**src/rtl/haz_pkg.sv**
```systemverilog
`default_nettype none
// +----------------------------------------------------------------------+
// | Package    : haz_pkg                                                 |
// | Description: Hazard codes, sequencer states and pipeline control     |
// |              bundle shared by pipe_stage_ctrl and its sub-blocks.    |
// | Revision   : 1.0  initial release                                    |
// +----------------------------------------------------------------------+
package haz_pkg;

  // Hazard classification produced by HazardUnit
  localparam logic [1:0] HAZ_NONE = 2'd0;
  localparam logic [1:0] HAZ_DATA = 2'd1;
  localparam logic [1:0] HAZ_CTRL = 2'd2;
  localparam logic [1:0] HAZ_MISS = 2'd3;

  // Control word loaded into ID/EX when a bubble is inserted
  localparam logic [5:0] NOP_CTRL = 6'b111111;

  typedef enum logic [1:0] {
    ST_RUN       = 2'd0,
    ST_MISS_REQ  = 2'd1,
    ST_MISS_WAIT = 2'd2,
    ST_RESUME    = 2'd3
  } state_t;

  // Per-stage controls, MSB first in pipeline order
  typedef struct packed {
    logic pc_wen;
    logic if_id_wen;
    logic if_id_flush;
    logic id_ex_wen;
    logic id_ex_bubble;
    logic ex_mem_wen;
    logic mem_wb_wen;
    logic mem_wb_bubble;
    logic refill_req;
  } ctrl_t;

  // True when an ID/EX control word is the bubble pattern
  function automatic logic is_nop_ctrl(input logic [5:0] ctrl);
    return ctrl == NOP_CTRL;
  endfunction

endpackage
`default_nettype wire

```
**src/rtl/pipe_stage_ctrl_if.sv**
```systemverilog
`default_nettype none
// +----------------------------------------------------------------------+
// | Interface  : pipe_stage_ctrl_if                                      |
// | Description: Hazard input, refill handshake and per-stage controls   |
// |              between HazardUnit/memory side and pipe_stage_ctrl.     |
// | Revision   : 1.0  initial release                                    |
// +----------------------------------------------------------------------+
interface pipe_stage_ctrl_if #(
  parameter int CNT_W = 32
);
  logic [1:0]       hazType;
  logic             refillGnt;
  logic             refillDone;
  logic             pcWen;
  logic             IF_ID_wen;
  logic             IF_ID_flush;
  logic             ID_EX_wen;
  logic             ID_EX_bubble;
  logic             EX_MEM_wen;
  logic             MEM_WB_wen;
  logic             MEM_WB_bubble;
  logic             refillReq;
  logic             stallErr;
  logic             missErr;
  logic [CNT_W-1:0] stallCnt;
  logic [CNT_W-1:0] flushCnt;
  logic [CNT_W-1:0] missCnt;

  modport master (
    output hazType, refillGnt, refillDone,
    input  pcWen, IF_ID_wen, IF_ID_flush, ID_EX_wen, ID_EX_bubble,
           EX_MEM_wen, MEM_WB_wen, MEM_WB_bubble, refillReq,
           stallErr, missErr, stallCnt, flushCnt, missCnt
  );

  modport slave (
    input  hazType, refillGnt, refillDone,
    output pcWen, IF_ID_wen, IF_ID_flush, ID_EX_wen, ID_EX_bubble,
           EX_MEM_wen, MEM_WB_wen, MEM_WB_bubble, refillReq,
           stallErr, missErr, stallCnt, flushCnt, missCnt
  );
endinterface
`default_nettype wire

```
**src/rtl/pipe_stage_ctrl_sat_counter.sv**
```systemverilog
`default_nettype none
// +----------------------------------------------------------------------+
// | Module     : sat_counter                                             |
// | Description: Up counter with enable and synchronous clear that       |
// |              sticks at all-ones instead of wrapping.                 |
// | Revision   : 1.0  initial release                                    |
// +----------------------------------------------------------------------+
module sat_counter #(
  parameter int WIDTH = 8
) (
  input  wire logic             clk,
  input  wire logic             rst,
  input  wire logic             clr,
  input  wire logic             en,
  output logic      [WIDTH-1:0] count
);

  // Clear wins over enable; the count holds once it reaches all-ones
  always_ff @(posedge clk) begin
    if (rst || clr) begin
      count <= '0;
    end else if (en && (count != {WIDTH{1'b1}})) begin
      count <= count + WIDTH'(1);
    end
  end

endmodule
`default_nettype wire

```
**src/rtl/pipe_stage_ctrl.sv**
```systemverilog
`default_nettype none
// +----------------------------------------------------------------------+
// | Module     : pipe_stage_ctrl                                         |
// | Description: Turns hazType into per-stage enable/flush/bubble        |
// |              controls, runs the cache-miss refill handshake and the  |
// |              data-stall / miss-timeout watchdogs.                    |
// |              Define HAZ_PERF_EN to build the performance counters.   |
// | Revision   : 1.0  initial release                                    |
// +----------------------------------------------------------------------+
module pipe_stage_ctrl
  import haz_pkg::*;
#(
  parameter int STALL_MAX    = 16,
  parameter int MISS_TIMEOUT = 255,
  parameter int CNT_W        = 32
) (
  input wire logic          clk,
  input wire logic          rst,
  pipe_stage_ctrl_if.slave  bus
);

  localparam int SW = $clog2(STALL_MAX + 1);
  localparam int TW = $clog2(MISS_TIMEOUT + 1);
  // Counter value during the cycle that makes the count reach the limit
  localparam logic [SW-1:0] STALL_LAST = SW'(STALL_MAX - 1);
  localparam logic [TW-1:0] TO_LAST    = TW'(MISS_TIMEOUT - 1);

  state_t        r_state;
  state_t        w_next;
  ctrl_t         w_ctrl;
  logic          r_stall_err;
  logic          r_miss_err;
  logic [SW-1:0] w_stall_wd;
  logic [TW-1:0] w_to_cnt;
  logic          w_stall_inc;
  logic          w_stall_clr;
  logic          w_in_wait;
  logic          w_to_hit;

  assign w_stall_inc = (r_state == ST_RUN) && (bus.hazType == HAZ_DATA);
  assign w_stall_clr = (r_state == ST_RUN) && (bus.hazType != HAZ_DATA);
  assign w_in_wait   = (r_state == ST_MISS_WAIT);
  assign w_to_hit    = w_in_wait && (w_to_cnt >= TO_LAST);

  sat_counter #(.WIDTH(SW)) u_stall_wd (
    .clk(clk), .rst(rst), .clr(w_stall_clr), .en(w_stall_inc), .count(w_stall_wd)
  );

  sat_counter #(.WIDTH(TW)) u_miss_to (
    .clk(clk), .rst(rst), .clr(!w_in_wait), .en(w_in_wait), .count(w_to_cnt)
  );

  // State register
  always_ff @(posedge clk) begin
    if (rst) begin
      r_state <= ST_RUN;
    end else begin
      r_state <= w_next;
    end
  end

  // Sticky error flags; a completing refill beats a same-cycle timeout
  always_ff @(posedge clk) begin
    if (rst) begin
      r_stall_err <= 1'b0;
      r_miss_err  <= 1'b0;
    end else begin
      if (w_stall_inc && (w_stall_wd >= STALL_LAST)) begin
        r_stall_err <= 1'b1;
      end
      if (w_to_hit && !bus.refillDone) begin
        r_miss_err <= 1'b1;
      end
    end
  end

  // Next state and Mealy stage controls
  always_comb begin
    w_next = r_state;
    w_ctrl = '0;
    case (r_state)
      ST_RUN: begin
        w_ctrl.pc_wen     = 1'b1;
        w_ctrl.if_id_wen  = 1'b1;
        w_ctrl.id_ex_wen  = 1'b1;
        w_ctrl.ex_mem_wen = 1'b1;
        w_ctrl.mem_wb_wen = 1'b1;
        case (bus.hazType)
          HAZ_DATA: begin
            w_ctrl.pc_wen       = 1'b0;
            w_ctrl.if_id_wen    = 1'b0;
            w_ctrl.id_ex_bubble = 1'b1;
          end
          HAZ_CTRL: begin
            w_ctrl.if_id_flush = 1'b1;
          end
          HAZ_MISS: begin
            w_ctrl = '0;
            w_next = ST_MISS_REQ;
          end
          default: begin
          end
        endcase
      end
      ST_MISS_REQ: begin
        w_ctrl.refill_req = 1'b1;
        if (bus.refillGnt) begin
          w_next = bus.refillDone ? ST_RESUME : ST_MISS_WAIT;
        end
      end
      ST_MISS_WAIT: begin
        if (bus.refillDone || w_to_hit) begin
          w_next = ST_RESUME;
        end
      end
      ST_RESUME: begin
        // Frozen MEM result was already written back before the miss
        w_ctrl.mem_wb_bubble = 1'b1;
        w_next               = ST_RUN;
      end
      default: begin
        w_next = ST_RUN;
      end
    endcase
  end

  // While reset is held every output reads as idle
  assign bus.pcWen         = w_ctrl.pc_wen        & ~rst;
  assign bus.IF_ID_wen     = w_ctrl.if_id_wen     & ~rst;
  assign bus.IF_ID_flush   = w_ctrl.if_id_flush   & ~rst;
  assign bus.ID_EX_wen     = w_ctrl.id_ex_wen     & ~rst;
  assign bus.ID_EX_bubble  = w_ctrl.id_ex_bubble  & ~rst;
  assign bus.EX_MEM_wen    = w_ctrl.ex_mem_wen    & ~rst;
  assign bus.MEM_WB_wen    = w_ctrl.mem_wb_wen    & ~rst;
  assign bus.MEM_WB_bubble = w_ctrl.mem_wb_bubble & ~rst;
  assign bus.refillReq     = w_ctrl.refill_req    & ~rst;
  assign bus.stallErr      = r_stall_err          & ~rst;
  assign bus.missErr       = r_miss_err           & ~rst;

`ifdef HAZ_PERF_EN
  logic             w_flush_inc;
  logic             w_in_miss;
  logic [CNT_W-1:0] w_perf_stall;
  logic [CNT_W-1:0] w_perf_flush;
  logic [CNT_W-1:0] w_perf_miss;

  assign w_flush_inc = (r_state == ST_RUN) && (bus.hazType == HAZ_CTRL);
  assign w_in_miss   = (r_state != ST_RUN);

  sat_counter #(.WIDTH(CNT_W)) u_perf_stall (
    .clk(clk), .rst(rst), .clr(1'b0), .en(w_stall_inc), .count(w_perf_stall)
  );
  sat_counter #(.WIDTH(CNT_W)) u_perf_flush (
    .clk(clk), .rst(rst), .clr(1'b0), .en(w_flush_inc), .count(w_perf_flush)
  );
  sat_counter #(.WIDTH(CNT_W)) u_perf_miss (
    .clk(clk), .rst(rst), .clr(1'b0), .en(w_in_miss), .count(w_perf_miss)
  );

  assign bus.stallCnt = rst ? {CNT_W{1'b0}} : w_perf_stall;
  assign bus.flushCnt = rst ? {CNT_W{1'b0}} : w_perf_flush;
  assign bus.missCnt  = rst ? {CNT_W{1'b0}} : w_perf_miss;
`else
  assign bus.stallCnt = {CNT_W{1'b0}};
  assign bus.flushCnt = {CNT_W{1'b0}};
  assign bus.missCnt  = {CNT_W{1'b0}};
`endif

endmodule
`default_nettype wire

```
**src/flat_wrapper.sv**
```systemverilog
// flat-port wrapper written by rule: the top's interface ports become plain ports
module pipe_stage_ctrl_flat import haz_pkg::*;
#(
  parameter int STALL_MAX    = 16,
  parameter int MISS_TIMEOUT = 255,
  parameter int CNT_W        = 32
)
  (clk, rst, bus_hazType, bus_refillGnt, bus_refillDone, bus_pcWen, bus_IF_ID_wen, bus_IF_ID_flush, bus_ID_EX_wen, bus_ID_EX_bubble, bus_EX_MEM_wen, bus_MEM_WB_wen, bus_MEM_WB_bubble, bus_refillReq, bus_stallErr, bus_missErr, bus_stallCnt, bus_flushCnt, bus_missCnt);
  pipe_stage_ctrl_if #(.CNT_W(CNT_W)) bus_i ();
  input wire logic clk;
  input wire logic rst;
  input wire logic [$bits(bus_i.hazType)-1:0] bus_hazType;
  input wire logic [$bits(bus_i.refillGnt)-1:0] bus_refillGnt;
  input wire logic [$bits(bus_i.refillDone)-1:0] bus_refillDone;
  output wire logic [$bits(bus_i.pcWen)-1:0] bus_pcWen;
  output wire logic [$bits(bus_i.IF_ID_wen)-1:0] bus_IF_ID_wen;
  output wire logic [$bits(bus_i.IF_ID_flush)-1:0] bus_IF_ID_flush;
  output wire logic [$bits(bus_i.ID_EX_wen)-1:0] bus_ID_EX_wen;
  output wire logic [$bits(bus_i.ID_EX_bubble)-1:0] bus_ID_EX_bubble;
  output wire logic [$bits(bus_i.EX_MEM_wen)-1:0] bus_EX_MEM_wen;
  output wire logic [$bits(bus_i.MEM_WB_wen)-1:0] bus_MEM_WB_wen;
  output wire logic [$bits(bus_i.MEM_WB_bubble)-1:0] bus_MEM_WB_bubble;
  output wire logic [$bits(bus_i.refillReq)-1:0] bus_refillReq;
  output wire logic [$bits(bus_i.stallErr)-1:0] bus_stallErr;
  output wire logic [$bits(bus_i.missErr)-1:0] bus_missErr;
  output wire logic [$bits(bus_i.stallCnt)-1:0] bus_stallCnt;
  output wire logic [$bits(bus_i.flushCnt)-1:0] bus_flushCnt;
  output wire logic [$bits(bus_i.missCnt)-1:0] bus_missCnt;
  assign bus_i.hazType = bus_hazType;
  assign bus_i.refillGnt = bus_refillGnt;
  assign bus_i.refillDone = bus_refillDone;
  assign bus_pcWen = bus_i.pcWen;
  assign bus_IF_ID_wen = bus_i.IF_ID_wen;
  assign bus_IF_ID_flush = bus_i.IF_ID_flush;
  assign bus_ID_EX_wen = bus_i.ID_EX_wen;
  assign bus_ID_EX_bubble = bus_i.ID_EX_bubble;
  assign bus_EX_MEM_wen = bus_i.EX_MEM_wen;
  assign bus_MEM_WB_wen = bus_i.MEM_WB_wen;
  assign bus_MEM_WB_bubble = bus_i.MEM_WB_bubble;
  assign bus_refillReq = bus_i.refillReq;
  assign bus_stallErr = bus_i.stallErr;
  assign bus_missErr = bus_i.missErr;
  assign bus_stallCnt = bus_i.stallCnt;
  assign bus_flushCnt = bus_i.flushCnt;
  assign bus_missCnt = bus_i.missCnt;
  pipe_stage_ctrl #(.STALL_MAX(STALL_MAX), .MISS_TIMEOUT(MISS_TIMEOUT), .CNT_W(CNT_W)) u_core (.clk(clk), .rst(rst), .bus(bus_i));
endmodule
```
**config.mk**
```make
export PLATFORM = ihp-sg13g2
export DESIGN_NAME = pipe_stage_ctrl_flat
export DESIGN_NICKNAME = d
export VERILOG_FILES = /design/src/rtl/haz_pkg.sv /design/src/rtl/pipe_stage_ctrl_if.sv /design/src/rtl/pipe_stage_ctrl_sat_counter.sv /design/src/rtl/pipe_stage_ctrl.sv /design/src/flat_wrapper.sv
export SDC_FILE = /design/constraint.sdc
export NUM_CORES = 1
export LEC_CHECK = 0
export BUFFER_PORTS_ARGS = -buffer_cell sg13g2_buf_2
export CAP_MARGIN = 0
export CORE_MARGIN = 20
export CORE_UTILIZATION = 46
export DETAILED_ROUTE_END_ITERATION = 8
export PLACE_DENSITY_LB_ADDON = 0.2
export REMOVE_ABC_BUFFERS = 1
export SLEW_MARGIN = 10
export SYNTH_ARGS = -nofsm -noshare
export SYNTH_HDL_FRONTEND = slang
export SYNTH_SLANG_ARGS = --single-unit
```
**constraint.sdc**
```tcl
create_clock -name clk -period 2.4 [get_ports clk]
set_clock_uncertainty 0.15 [all_clocks]
set_input_delay 0.24 -clock clk [delete_from_list [all_inputs] [get_ports clk]]
set_output_delay 0.24 -clock clk [all_outputs]
set_load 0.05 [all_outputs]
```
* After elaboration in Yosys (flattened, before gate mapping) *
Index checks and enable logic that the tools add are counted.

operators by class
  muxes and demuxes = 13
  $add $sub $neg = 2
  equal/unequal tests = 12
  bitwise logic cells = 12
  reductions and logical operators = 15
  magnitude comparators = 2

operators with widths
  operator             number
  $and 1x1->1          11
  $add 8x1->8 const B  1
  $eq 2x2->1 const B   4
  $ge 8x8->1 const B   1
  $mux 2               4
  $ne 8x8->1 const B   1
  $pmux 2 s4           1
  $logic_and 1x1->1    7
  $mux 7               1
  $add 5x1->5 const B  1
  $ge 5x4->1 const B   1
  $ne 5x5->1 const B   1
  $eq 2x1->1 const B   2
  $mux 1               4
  $mux 4               1
  $ne 2x1->1 const B   2
  $ne 2x2->1 const B   2
  $pmux 1 s2           2
  $logic_or 1x1->1     3
  $reduce_and 3->1     1
  $logic_not 1->1      2
  $logic_not 2->1      1
  $reduce_or 2->1      1
  $not 1->1            1

word-level totals
  output and inout port bits = 107
  logic and storage cells = 61
  input port bits = 6
  register bits after elaboration = 17

* Longest topological paths before layout *
Gate-level depths: netlist of run 1.

  depth in word-level cells = 5
  mapped depth = 5
  mapped depth without buffers = 4

* Cells and area by module *
Synthesis of run 1 repeated with hierarchy kept, for this count alone.

second synthesis, totals
  cell total of the unflattened synthesis = 214
  area total of the unflattened synthesis = 2485.7 µm²

by module, submodules not included
  module                            cells each  area an instance (µm²)  times used
  pipe_stage_ctrl                   138         1259.2                  1
  sat_counter at u_core.u_miss_to   48          785.6                   1
  sat_counter at u_core.u_stall_wd  28          440.9                   1

* Worst setup path after synthesis of run 1 *
Ideal clock, no wire load.

  path kind = in2out
  start = input rst
  end = output bus_IF_ID_flush
  cell stages on the path = 4
  setup slack = 0.838 ns
  data arrival time = 1.172 ns
  path buffers = 1
  cell sequence = buf_2 nor3_1 nor2b_1 and2_1

between the ends
  longest elaborated chain between the ends = 2

RTL lines
  element          line                    text
  start, declared  flat_wrapper.sv:11      input wire logic rst;
  $not 1->1        pipe_stage_ctrl.sv:130  assign bus.IF_ID_flush = w_ctrl.if_id_flush & ~rst;
  $and 1x1->1      pipe_stage_ctrl.sv:130
  end, declared    flat_wrapper.sv:17      output wire logic [$bits(bus_i.IF_ID_flush)-1:0] bus_IF_ID_flush;

Every way passes these cells.

* Worst setup path after layout of run 1 *
  start = register u_core.r_state[1]
  end = output bus_IF_ID_flush

between the ends
  longest elaborated chain between the ends = 3

RTL lines
  element                 line                    text
  start, declared         pipe_stage_ctrl.sv:28   state_t r_state;
  start signal, assigned  pipe_stage_ctrl.sv:58   r_state <= w_next;
  $logic_not 2->1         pipe_stage_ctrl.sv:81   case (r_state)
  $mux 7                  pipe_stage_ctrl.sv:81
  $and 1x1->1             pipe_stage_ctrl.sv:130

Every way passes these cells.

==> results.md, run 1 <==
* Post-CTS Setup Inserts at 0
* Yosys cell types at 26
* Rows at 18
* Crit-path max FO at 8
* GR Overflow Total at 0
* Min-delay worst type: input pin to flip-flop
* Root Driver: buf_4
* RSZ-0062 raised after global routing: false
* Area growth from synthesis to layout at 13.5%
* Worst-Margin Slew at 0.159 ns
* Crit-path slowest cell: dfrbpq_1
* Leak at between 100 and 150 nW
* CTS tree: done
* Resized cells post-CTS at 0
* Post-synthesis register bit count at 17
* Setup Viol. Count Final at 0
* Max_slew headroom at 93.7%
* Tot GR Track Use at under 10%
* Largest stage delay, worst path at 0.24 ns
* Htree depth at 2
* Vias at approximately 900
* Final Slew Violations at 0
* Skew-Pair Late Insertion Delay at around 0.19 ns
* Antenna Cells at 0
* Maximum vdd ir drop at between 1.5 and 2 mV
* DR vias/cell at 3.71
* DRC Markers at 0
* First-pass GRT wire length at 7180 um
* Crit path buffers/inverters at 1
* Outcome: finished clean
* Pre-CTS WS at 1.15 ns
* Worst setup margin at about 1.0 ns
* Pins over their fanout limit at 0
* Cell Pwr Density at 281 nW/um^2
* Maximum capacitance violations at 0
* Worst setup EP type: output pin
* Die height at approximately 110 um
* CP Launch Type: flip-flop
* Antenna violations before repair at 0
* CP Class: flip-flop to output pin
* Die X at approximately 110 um
* Dominant cells by area after synthesis: dfrbpq_1 (35%), buf_1 (31%), a21oi_1 (5.8%), nor3_1 (3.9%), nor2_1 (2.8%)
* Part of the Yosys area used for sequential elements at 35.5%
* Post-synthesis cell count at 204
* Routed WL at 4950 um
* CTS max path bufs at 2
* WL per Instance at 20.6 um
* Sink Count at 17
* Crit path max-delay family: simple AND/OR/NAND/NOR gates
* Share of post-route cells with drive strength above 1 at approximately a tenth
* WP data arrival at 1.00 ns
* Tmin final at 1.39 ns
* Filler cell count at 289
* Initial Util at 48.6%
* Core box area at approximately 4800 um^2
* Top cell type's share of synthesized area at 35.5%
* Largest net degree at the start of global routing at 9
* Most common cell after layout, fill and taps aside: tielo
* Critical path, cell by cell: nor3_1 > nor2b_1 > and2_1 > buf_2
* GPL Wtd Cong at 0.576
* Post-DP HPWL at about 4400 um
* Die ar. at approximately 12000 um^2
* Clock transition at path regs at 0.04 ns
* Final nets at 245
* Mapped Area at between 2000 and 2500 um^2
* Final Core Density at 55.1%
* Ys Warns at 1
* Final antenna-violating net count at 0
* Ports at 113
* DRT Pass-1 Iters at 4
* CTS buffer count at 5
* Final worst path period share at 58.0%
* PortBufs at 16
* 1st-iter DRT viols at 35
* Final hold slack at ~0.057 ns
* Commonest cells after routing, fill and taps aside: tielo (96), dfrbpq_1 (17), tiehi (17)
* Fmax at between 700 and 800 MHz
* Vias in the first global route at approximately 950
* Well Taps at 0
* Critical Path RT at 2.01 ns
* Hold_buf cts at 0
* Syn Area/Cell at 11.5 um^2
* Final hold viol count at 0
* Fin Setup TNS at 0 ns
* Dominant cell type by area after synthesis: dfrbpq_1
layer usage:
layer	track usage, %	vias up	wire [um]
Metal5	0	-	0
Metal4	0	0	32
Metal3	7.53	8	1790
Metal2	16.2	356	3120
Metal1	-	527	-
cell families (layout without fill, tap and decap cells):
kind of cell / count (synthesis) / count (layout) / synth area share (%)
AOI/OAI and AO/OA: 20 / 20 / 7.88
DFF: 17 / 17 / 35.5
other: 2 / 113 / 0.618
muxes: 1 / 1 / 0.773
buffers and inverters: 109 / 34 / 33.2
and+or+nand+nor: 55 / 55 / 22.0
stage by stage:
stage	total power [mW]	instance area (um^2)	std cells
2_1_floorplan	0.576	2420	214
3_3_place_gp	0.593	2580	232
3_5_place_dp	0.594	2580	232
4_1_cts	0.746	2670	240
5_1_grt	0.779	2670	240
6_report	0.750	2670	240
worst reg2reg max path, delay by kind of cell (launching register included):
kind                   cells  stage delay (ns)
and+or+nand+nor            3             0.37
DFF                        1             0.26
buffers and inverters      1             0.14
AOI/OAI and AO/OA          1             0.06
synth_stat cells (all sizes together):
master / number
buf: 101
dfrbpq: 17
a21oi: 15
nor2: 10
nor3: 10
inv: 8
and2: 7
nor2b: 7
nand3: 5
o21ai: 4
and4: 3
nand2b: 3
nand4: 3
or2: 3
nand2: 2
a21o: 1
and3: 1
mux2: 1
nand3b: 1
tiehi: 1
tielo: 1
sequential cells by signal, indices dropped and copies added, names as in the netlist:
register                 cells
u_core.r_state               2
u_core.r_stall_err           1
u_core.r_miss_err            1
u_core.u_miss_to.count       8
u_core.u_stall_wd.count      5
layout make-up:
cell class / count / area, um^2 / share of cell area [%]
flip-flops and latches: 17 / 833 / 31.2
tie cells: 113 / 820 / 30.8
repair buffers: 18 / 160 / 5.99
clock inverters: 3 / 16.3 / 0.613
clock buffers: 5 / 72.6 / 2.72
multi-input cells: 76 / 720 / 27.0
inverters: 8 / 43.5 / 1.63
where the power goes:
part	internal [mW]	switching [mW]
clock network	0.0802	0.0705
registers	0.388	0.00334
logic	0.0168	0.191
total	0.485	0.265
worst paths after layout:
kind                                             endpoint  slack, ns  depth (start not counted)                from
worst max-delay path                      bus_IF_ID_flush       1.01                          4   u_core.r_state[1]
worst min-delay path                    u_core.r_state[1]       0.06                          2                 rst
worst max register to register  u_core.u_miss_to.count[1]       1.29                          5   u_core.r_state[1]
worst min register to register         u_core.r_stall_err       0.15                          2  u_core.r_stall_err
(Power assumes the default switching activity.)
==> run 2, diff against run 1 <==
CORE_UTILIZATION = 42   (was 46)
clock period = 1.3 ns   (was 2.4 ns; I/O delays follow)
==> run 2 against run 1 <==
- final cell count up 1.7%
- first-iteration DRC count up 26%
- global-route usage down 0.76 points
- critical path type unchanged
- largest power group unchanged
- highest routed layer unchanged
- clock power up 84%
- critical endpoint unchanged
- sequential cell count unchanged
- count of clock-buffer cells in the layout unchanged
- routed wire length up 0.14%
==> results.md, run 2 (synthesized netlist as in run 1, its figures left out) <==
* DRT Pass-1 Iters at 4
* Most common cell after layout, fill and taps aside: tielo
* Post-Layout Cell Count at 244
* First-pass GRT wire length at 6690 um
* Final nets at 249
* CP Class: flip-flop to output pin
* Setup Viol. Count Final at 0
* Maximum capacitance violations at 0
* Routed WL at 4950 um
* Filler cell count at 319
* Register area at 833 um^2
* Cell Pwr Density at 511 nW/um^2
* Clock transition at path regs at ~0.040 ns
* Worst setup EP type: output pin
* Inst Count DP at 232
* Htree depth at 2
* Antenna Cells at 0
* Crit-path max FO at 8
* Crit-path slowest cell: dfrbpq_1
* Maximum vdd ir drop at 2.92 mV
* Clock power share at approximately a fifth
* DR vias/cell at 3.91
* WP data arrival at 0.94 ns
* Worst reg2reg setup slack at between 0.1 and 0.15 ns
* Combinational group share of total power at 28.1%
* Int Pwr at 0.903 mW
* Vias in the first global route at 1013
* Largest Register: u_core.u_miss_to.count
* Commonest cells after routing, fill and taps aside: tielo (96), dfrbpq_1 (17), tiehi (17)
* Hold EP: u_core.r_state[0]
* Multi-input gate area at between 700 and 800 um^2
* Post-DP HPWL at 4280 um
* Critical path, cell by cell: nor3_2 > nor2b_2 > and2_1 > buf_2
* WL per Instance at 20.3 um
* Die height at 115 um
* NetSw at 0.490 mW
* Tmin final at 1.22 ns
* Final antenna-violating net count at 0
* Initial Util at between 40 and 50%
* RSZ-0062 raised after global routing: false
* Flop pwr share at a little over half
* Final Slew Violations at 0
* 1st-iter DRT viols at 44
* Outcome: finished clean
* Skew-Pair Late Insertion Delay at between 0.15 and 0.2 ns
* Ports at 113
* Vias at between 900 and 1000
* Worst r2r src: u_core.r_state[1]
* Reg2reg path depth at 5
* Fin Setup TNS at 0 ns
* Largest net degree at the start of global routing at 9
* Tot GR Track Use at 4.88%
* Min-delay src: bus_refillDone
* CTS max path bufs at 2
* Final hold slack at 0.0120 ns
* Fmax at approximately 820 MHz
* Core box area at 5340 um^2
* Die X at 115 um
* Max_slew headroom at 93.3%
* Area growth from synthesis to layout at 16.0%
* Sink Count at 17
* Largest stage delay, worst path at 0.25 ns
* GR Overflow Total at 0
* Max reg flops at 8
* Share of post-route cells with drive strength above 1 at 11.1%
* DRC Markers at 0
* Well Taps at 0
* Pins over their fanout limit at 0
* Reg-to-reg endpoint: u_core.u_stall_wd.count[3]
* CTS buffer count at 5
* Leak at ~170 nW
* Worst hold stages at 3
* CTS tree: done
* Total power at 1.39 mW
* Final hold viol count at 0
* Final worst path period share at 94.2%
* Critical Path RT at just over 1 ns
* Min-delay worst type: input pin to flip-flop
* Root Driver: buf_4
* Die ar. at roughly 13000 um^2
* Sw Ratio at 35.2%
* Antenna violations before repair at 0
* CP Launch Type: flip-flop
* Biggest registers after layout: u_core.u_miss_to.count x8, u_core.u_stall_wd.count x5, u_core.r_state x2
* GPL Wtd Cong at roughly 0.54
* PortBufs at 16
* Worst-Margin Slew at 0.168 ns
* Rows at 19
run 2: cell types whose count changed in the layout (fill, tap and decap cells not counted):
cell / change
buf_1: +2
nor3_2: +1
nor2b_1: -1
nor3_1: -1
dlygate4sd3_1: +2
nor2b_2: +1
run 2: through the flow:
| step | area [um^2] | worst slack, ns | utilization, % |
|---|---|---|---|
| 2_1_floorplan | 2420 | -0.383 | - |
| 3_3_place_gp | 2580 | 0.222 | 48.2 |
| 3_5_place_dp | 2580 | 0.199 | 48.2 |
| 4_1_cts | 2700 | 0.0147 | 50.6 |
| 5_1_grt | 2720 | 0.0131 | 51.0 |
| 6_report | 2720 | 0.0753 | 51.0 |
run 2: how the worst max path moves through the flow:
stage	from	slack, ns	depth (start not counted)	to
after floorplan	u_core.r_state[1]	-0.38	3	bus_IF_ID_flush
after global placement	u_core.r_state[1]	0.22	4	u_core.u_stall_wd.count[3]
after detailed placement	u_core.r_state[1]	0.20	4	u_core.u_stall_wd.count[3]
after CTS	u_core.r_state[1]	0.01	4	bus_ID_EX_bubble
after global routing	u_core.r_state[1]	0.01	4	bus_IF_ID_flush
final	u_core.r_state[1]	0.08	4	bus_IF_ID_flush
run 2: routing by layer:
layer / track usage, % / vias to the layer above / wire [um] / share of wire, %
Metal5: 0 / - / 0 / 0
Metal4: 0 / 0 / 41 / 0.83
Metal3: 8.71 / 8 / 2640 / 53
Metal2: 11.1 / 405 / 2270 / 46
Metal1: - / 542 / - / -
run 2: critical path, delay by kind of cell (launching register included):
family	cells	cell delay (ns)
flip-flops	1	0.25
buffers and inverters	1	0.14
AND/OR/NAND/NOR	3	0.37
run 2: what timing repair did:
item	4_1_cts	5_1_grt
hold buffers	2	0
setup buffers	0	2
pin swaps	0	1
endpoints found under the setup margin	1	2
endpoints found under the hold margin	2	0
resized for setup	1	1
run 2: power groups by stage:
stage                     logic [mW]  clock network [mW]  registers, mW
after global routing           0.411               0.313          0.723
after floorplan                0.335                   0          0.729
after CTS                      0.371               0.286          0.723
final                          0.391               0.278          0.724
after detailed placement       0.366                   0          0.731
after global placement         0.366                   0          0.731
run 2: cell type report:
class / count / area share [%]
sequential: 17 / 30.6
timing repair buffer: 22 / 7.59
tie: 113 / 30.1
clock buffer: 5 / 2.66
multi-input combinational: 76 / 26.8
inverter: 8 / 1.60
clock inverter: 3 / 0.600
==> run 3, diff against run 2 <==
CAP_MARGIN = default   (was 0)
CELL_PAD_IN_SITES_DETAIL_PLACEMENT = 0   (was default)
CELL_PAD_IN_SITES_GLOBAL_PLACEMENT = 1   (was default)
CORE_UTILIZATION = 28   (was 42)
==> run 3 against run 2 <==
- global-route usage shrank 0.85 points
- non-clock buffer count rose by 1
- clock power decreased by 1%
- sequential cell count did not move
- power shrank 0.21%
- first-iteration DRC count increased by 2.3%
- critical path depth unchanged
- hold slack improved by 0.0057 ns
- die area grew 31%
==> results.md, run 3 (synthesized netlist as in run 1, its figures left out) <==
* Max_slew headroom at 94.2%
* Grt Metal2 use at about a tenth
* Biggest registers after layout: u_core.u_miss_to.count x8, u_core.u_stall_wd.count x5, u_core.r_state x2
* CTS max path bufs at 2
* RSZ-0062 raised after global routing: false
* 1st-iter DRT viols at 45
* Final hold viol count at 0
* Pins over their fanout limit at 0
* Share of post-route cells with drive strength above 1 at 11.0%
* Largest stage delay, worst path at 0.23 ns
* GR Overflow Total at 0
* DRC Markers at 0
* Worst-Margin Slew at 0.144 ns
* WL per Instance at 21.1 um
* Antenna violations before repair at 0
* Commonest cells after routing, fill and taps aside: tielo (96), tiehi (17), buf_2 (16), dfrbpq_1 (16), a21oi_1 (15)
* CTS buffer count at 5
* Metal4 usage at 0%
* Worst r2r src: u_core.r_state[0]
* Maximum vdd ir drop at around 3.4 mV
* Cell Pwr Density at about 510 nW/um^2
* First-pass GRT wire length at roughly 7400 um
* Max reg flops at 8
* GPL Wtd Cong at about 0.56
* Filler cell count at 564
* Crit-path max FO at 8
* Worst hold stages at 3
* CP Launch Type: flip-flop
* Core box area at 7930 um^2
* Min-delay worst type: input pin to flip-flop
* CTS tree: done
* Outcome: finished clean
* Leak at ~320 nW
* Most common cell after layout, fill and taps aside: tielo
* Area growth from synthesis to layout at 16.1%
* Layer with the highest usage: Metal2
* Routed WL at 5170 um
* Metal3 usage at 6.92%
* Reg2reg path depth at 5
* Critical Path RT at just over 1 ns
* Hold EP: u_core.r_state[0]
* Critical path, cell by cell: nor3_1 > nor2b_2 > and2_1 > buf_2
* Final Slew Violations at 0
* Fmax at 813 MHz
* Htree depth at 2
* Final nets at between 200 and 300
* Worst setup EP type: output pin
* Post-DP HPWL at around 4500 um
* Root Driver: buf_4
* Well Taps at 0
* DR vias/cell at 3.78
* Reg-to-reg endpoint: u_core.u_stall_wd.count[3]
* Final antenna-violating net count at 0
* Final worst path period share at 94.6%
* DRT Pass-1 Iters at 2
* Maximum capacitance violations at 0
* Rows at 23
* Sink Count at 17
* WP data arrival at 0.95 ns
* Tot GR Track Use at 4.03%
* Antenna Cells at 0
* Total power at 1.39 mW
* Largest Register: u_core.u_miss_to.count
* Tmin final at 1.23 ns
* Min-delay src: bus_refillDone
* PortBufs at 16
* Die ar. at 17300 um^2
* Die X at about 130 um
* Vias at 925
* Crit-path slowest cell: dfrbpq_2
* CP Class: flip-flop to output pin
* Skew-Pair Late Insertion Delay at about 0.18 ns
* Vias in the first global route at 1023
* Initial Util at 29.6%
* Setup Viol. Count Final at 0
* Largest net degree at the start of global routing at 9
* Worst reg2reg setup slack at between 0.15 and 0.2 ns
* Fin Setup TNS at 0 ns
* Ports at 113
* Clock transition at path regs at around 0.04 ns
* Die height at 132 um
## run 3: cell types whose count changed in the layout (fill, tap and decap cells not counted), sizes merged
cell | previous run | this run
buf | 25 | 26
## run 3: worst max-delay path: cells and delay by family (launching register included)
family	cells	cell delay (ns)
flops	1	0.23
simple gates	3	0.40
buf+inv	1	0.14
## run 3: per-layer routing
layer	part of all wire, %	wire length (um)	up-vias
Metal1	-	-	537
Metal2	50	2580	386
Metal3	50	2580	2
Metal4	0.21	11	0
Metal5	0	0	-
## run 3: where the power goes
group	total (mW)	internal (mW)	switching, mW
clock	0.274	0.148	0.125
sequential	0.724	0.717	0.00671
combinational	0.392	0.0379	0.354
## run 3: layout make-up
cell class | count | area (um^2) | area share [%]
Multi-Input combinational cell | 76 | 724 | 26.6
Tie cell | 113 | 820 | 30.1
Clock inverter | 3 | 16.3 | 0.599
Timing Repair Buffer | 23 | 214 | 7.86
Inverter | 8 | 43.5 | 1.60
Sequential cell | 17 | 835 | 30.6
Clock buffer | 5 | 72.6 | 2.66
## run 3: worst max-delay path by stage
stage | end | from | slack [ns] | cells past startpoint
after detailed placement | bus_IF_ID_flush | u_core.r_state[1] | 0.21 | 4
final | bus_IF_ID_flush | u_core.r_state[1] | 0.07 | 4
after global routing | bus_IF_ID_flush | u_core.r_state[1] | 0.004 | 4
after CTS | bus_ID_EX_bubble | u_core.r_state[1] | 0.007 | 4
after global placement | bus_ID_EX_bubble | u_core.r_state[1] | 0.21 | 4
after floorplan | bus_IF_ID_flush | u_core.r_state[1] | -0.38 | 3
## run 3: repair_timing
action | in CTS | in global routing
cloned | 0 | 0
hold buffers | 2 | 0
pin swaps | 0 | 1
setup buffers | 0 | 2
endpoints found under the setup margin | 1 | 2
endpoints found under the hold margin | 2 | 0
gates resized for setup | 1 | 1
## run 3: metrics by stage
stage          hold WS (ns)  utilization (%)  worst slack, ns  instance area (um^2)  instances
4_1_cts              0.0114             34.2          0.00693                  2710        243
2_1_floorplan        0.0327                -           -0.383                  2420        214
3_5_place_dp          0.140             32.6            0.211                  2580        233
3_3_place_gp          0.137             32.6            0.210                  2580        233
5_1_grt              0.0122             34.4          0.00359                  2730        245
6_report             0.0177             34.4           0.0702                  2730        245
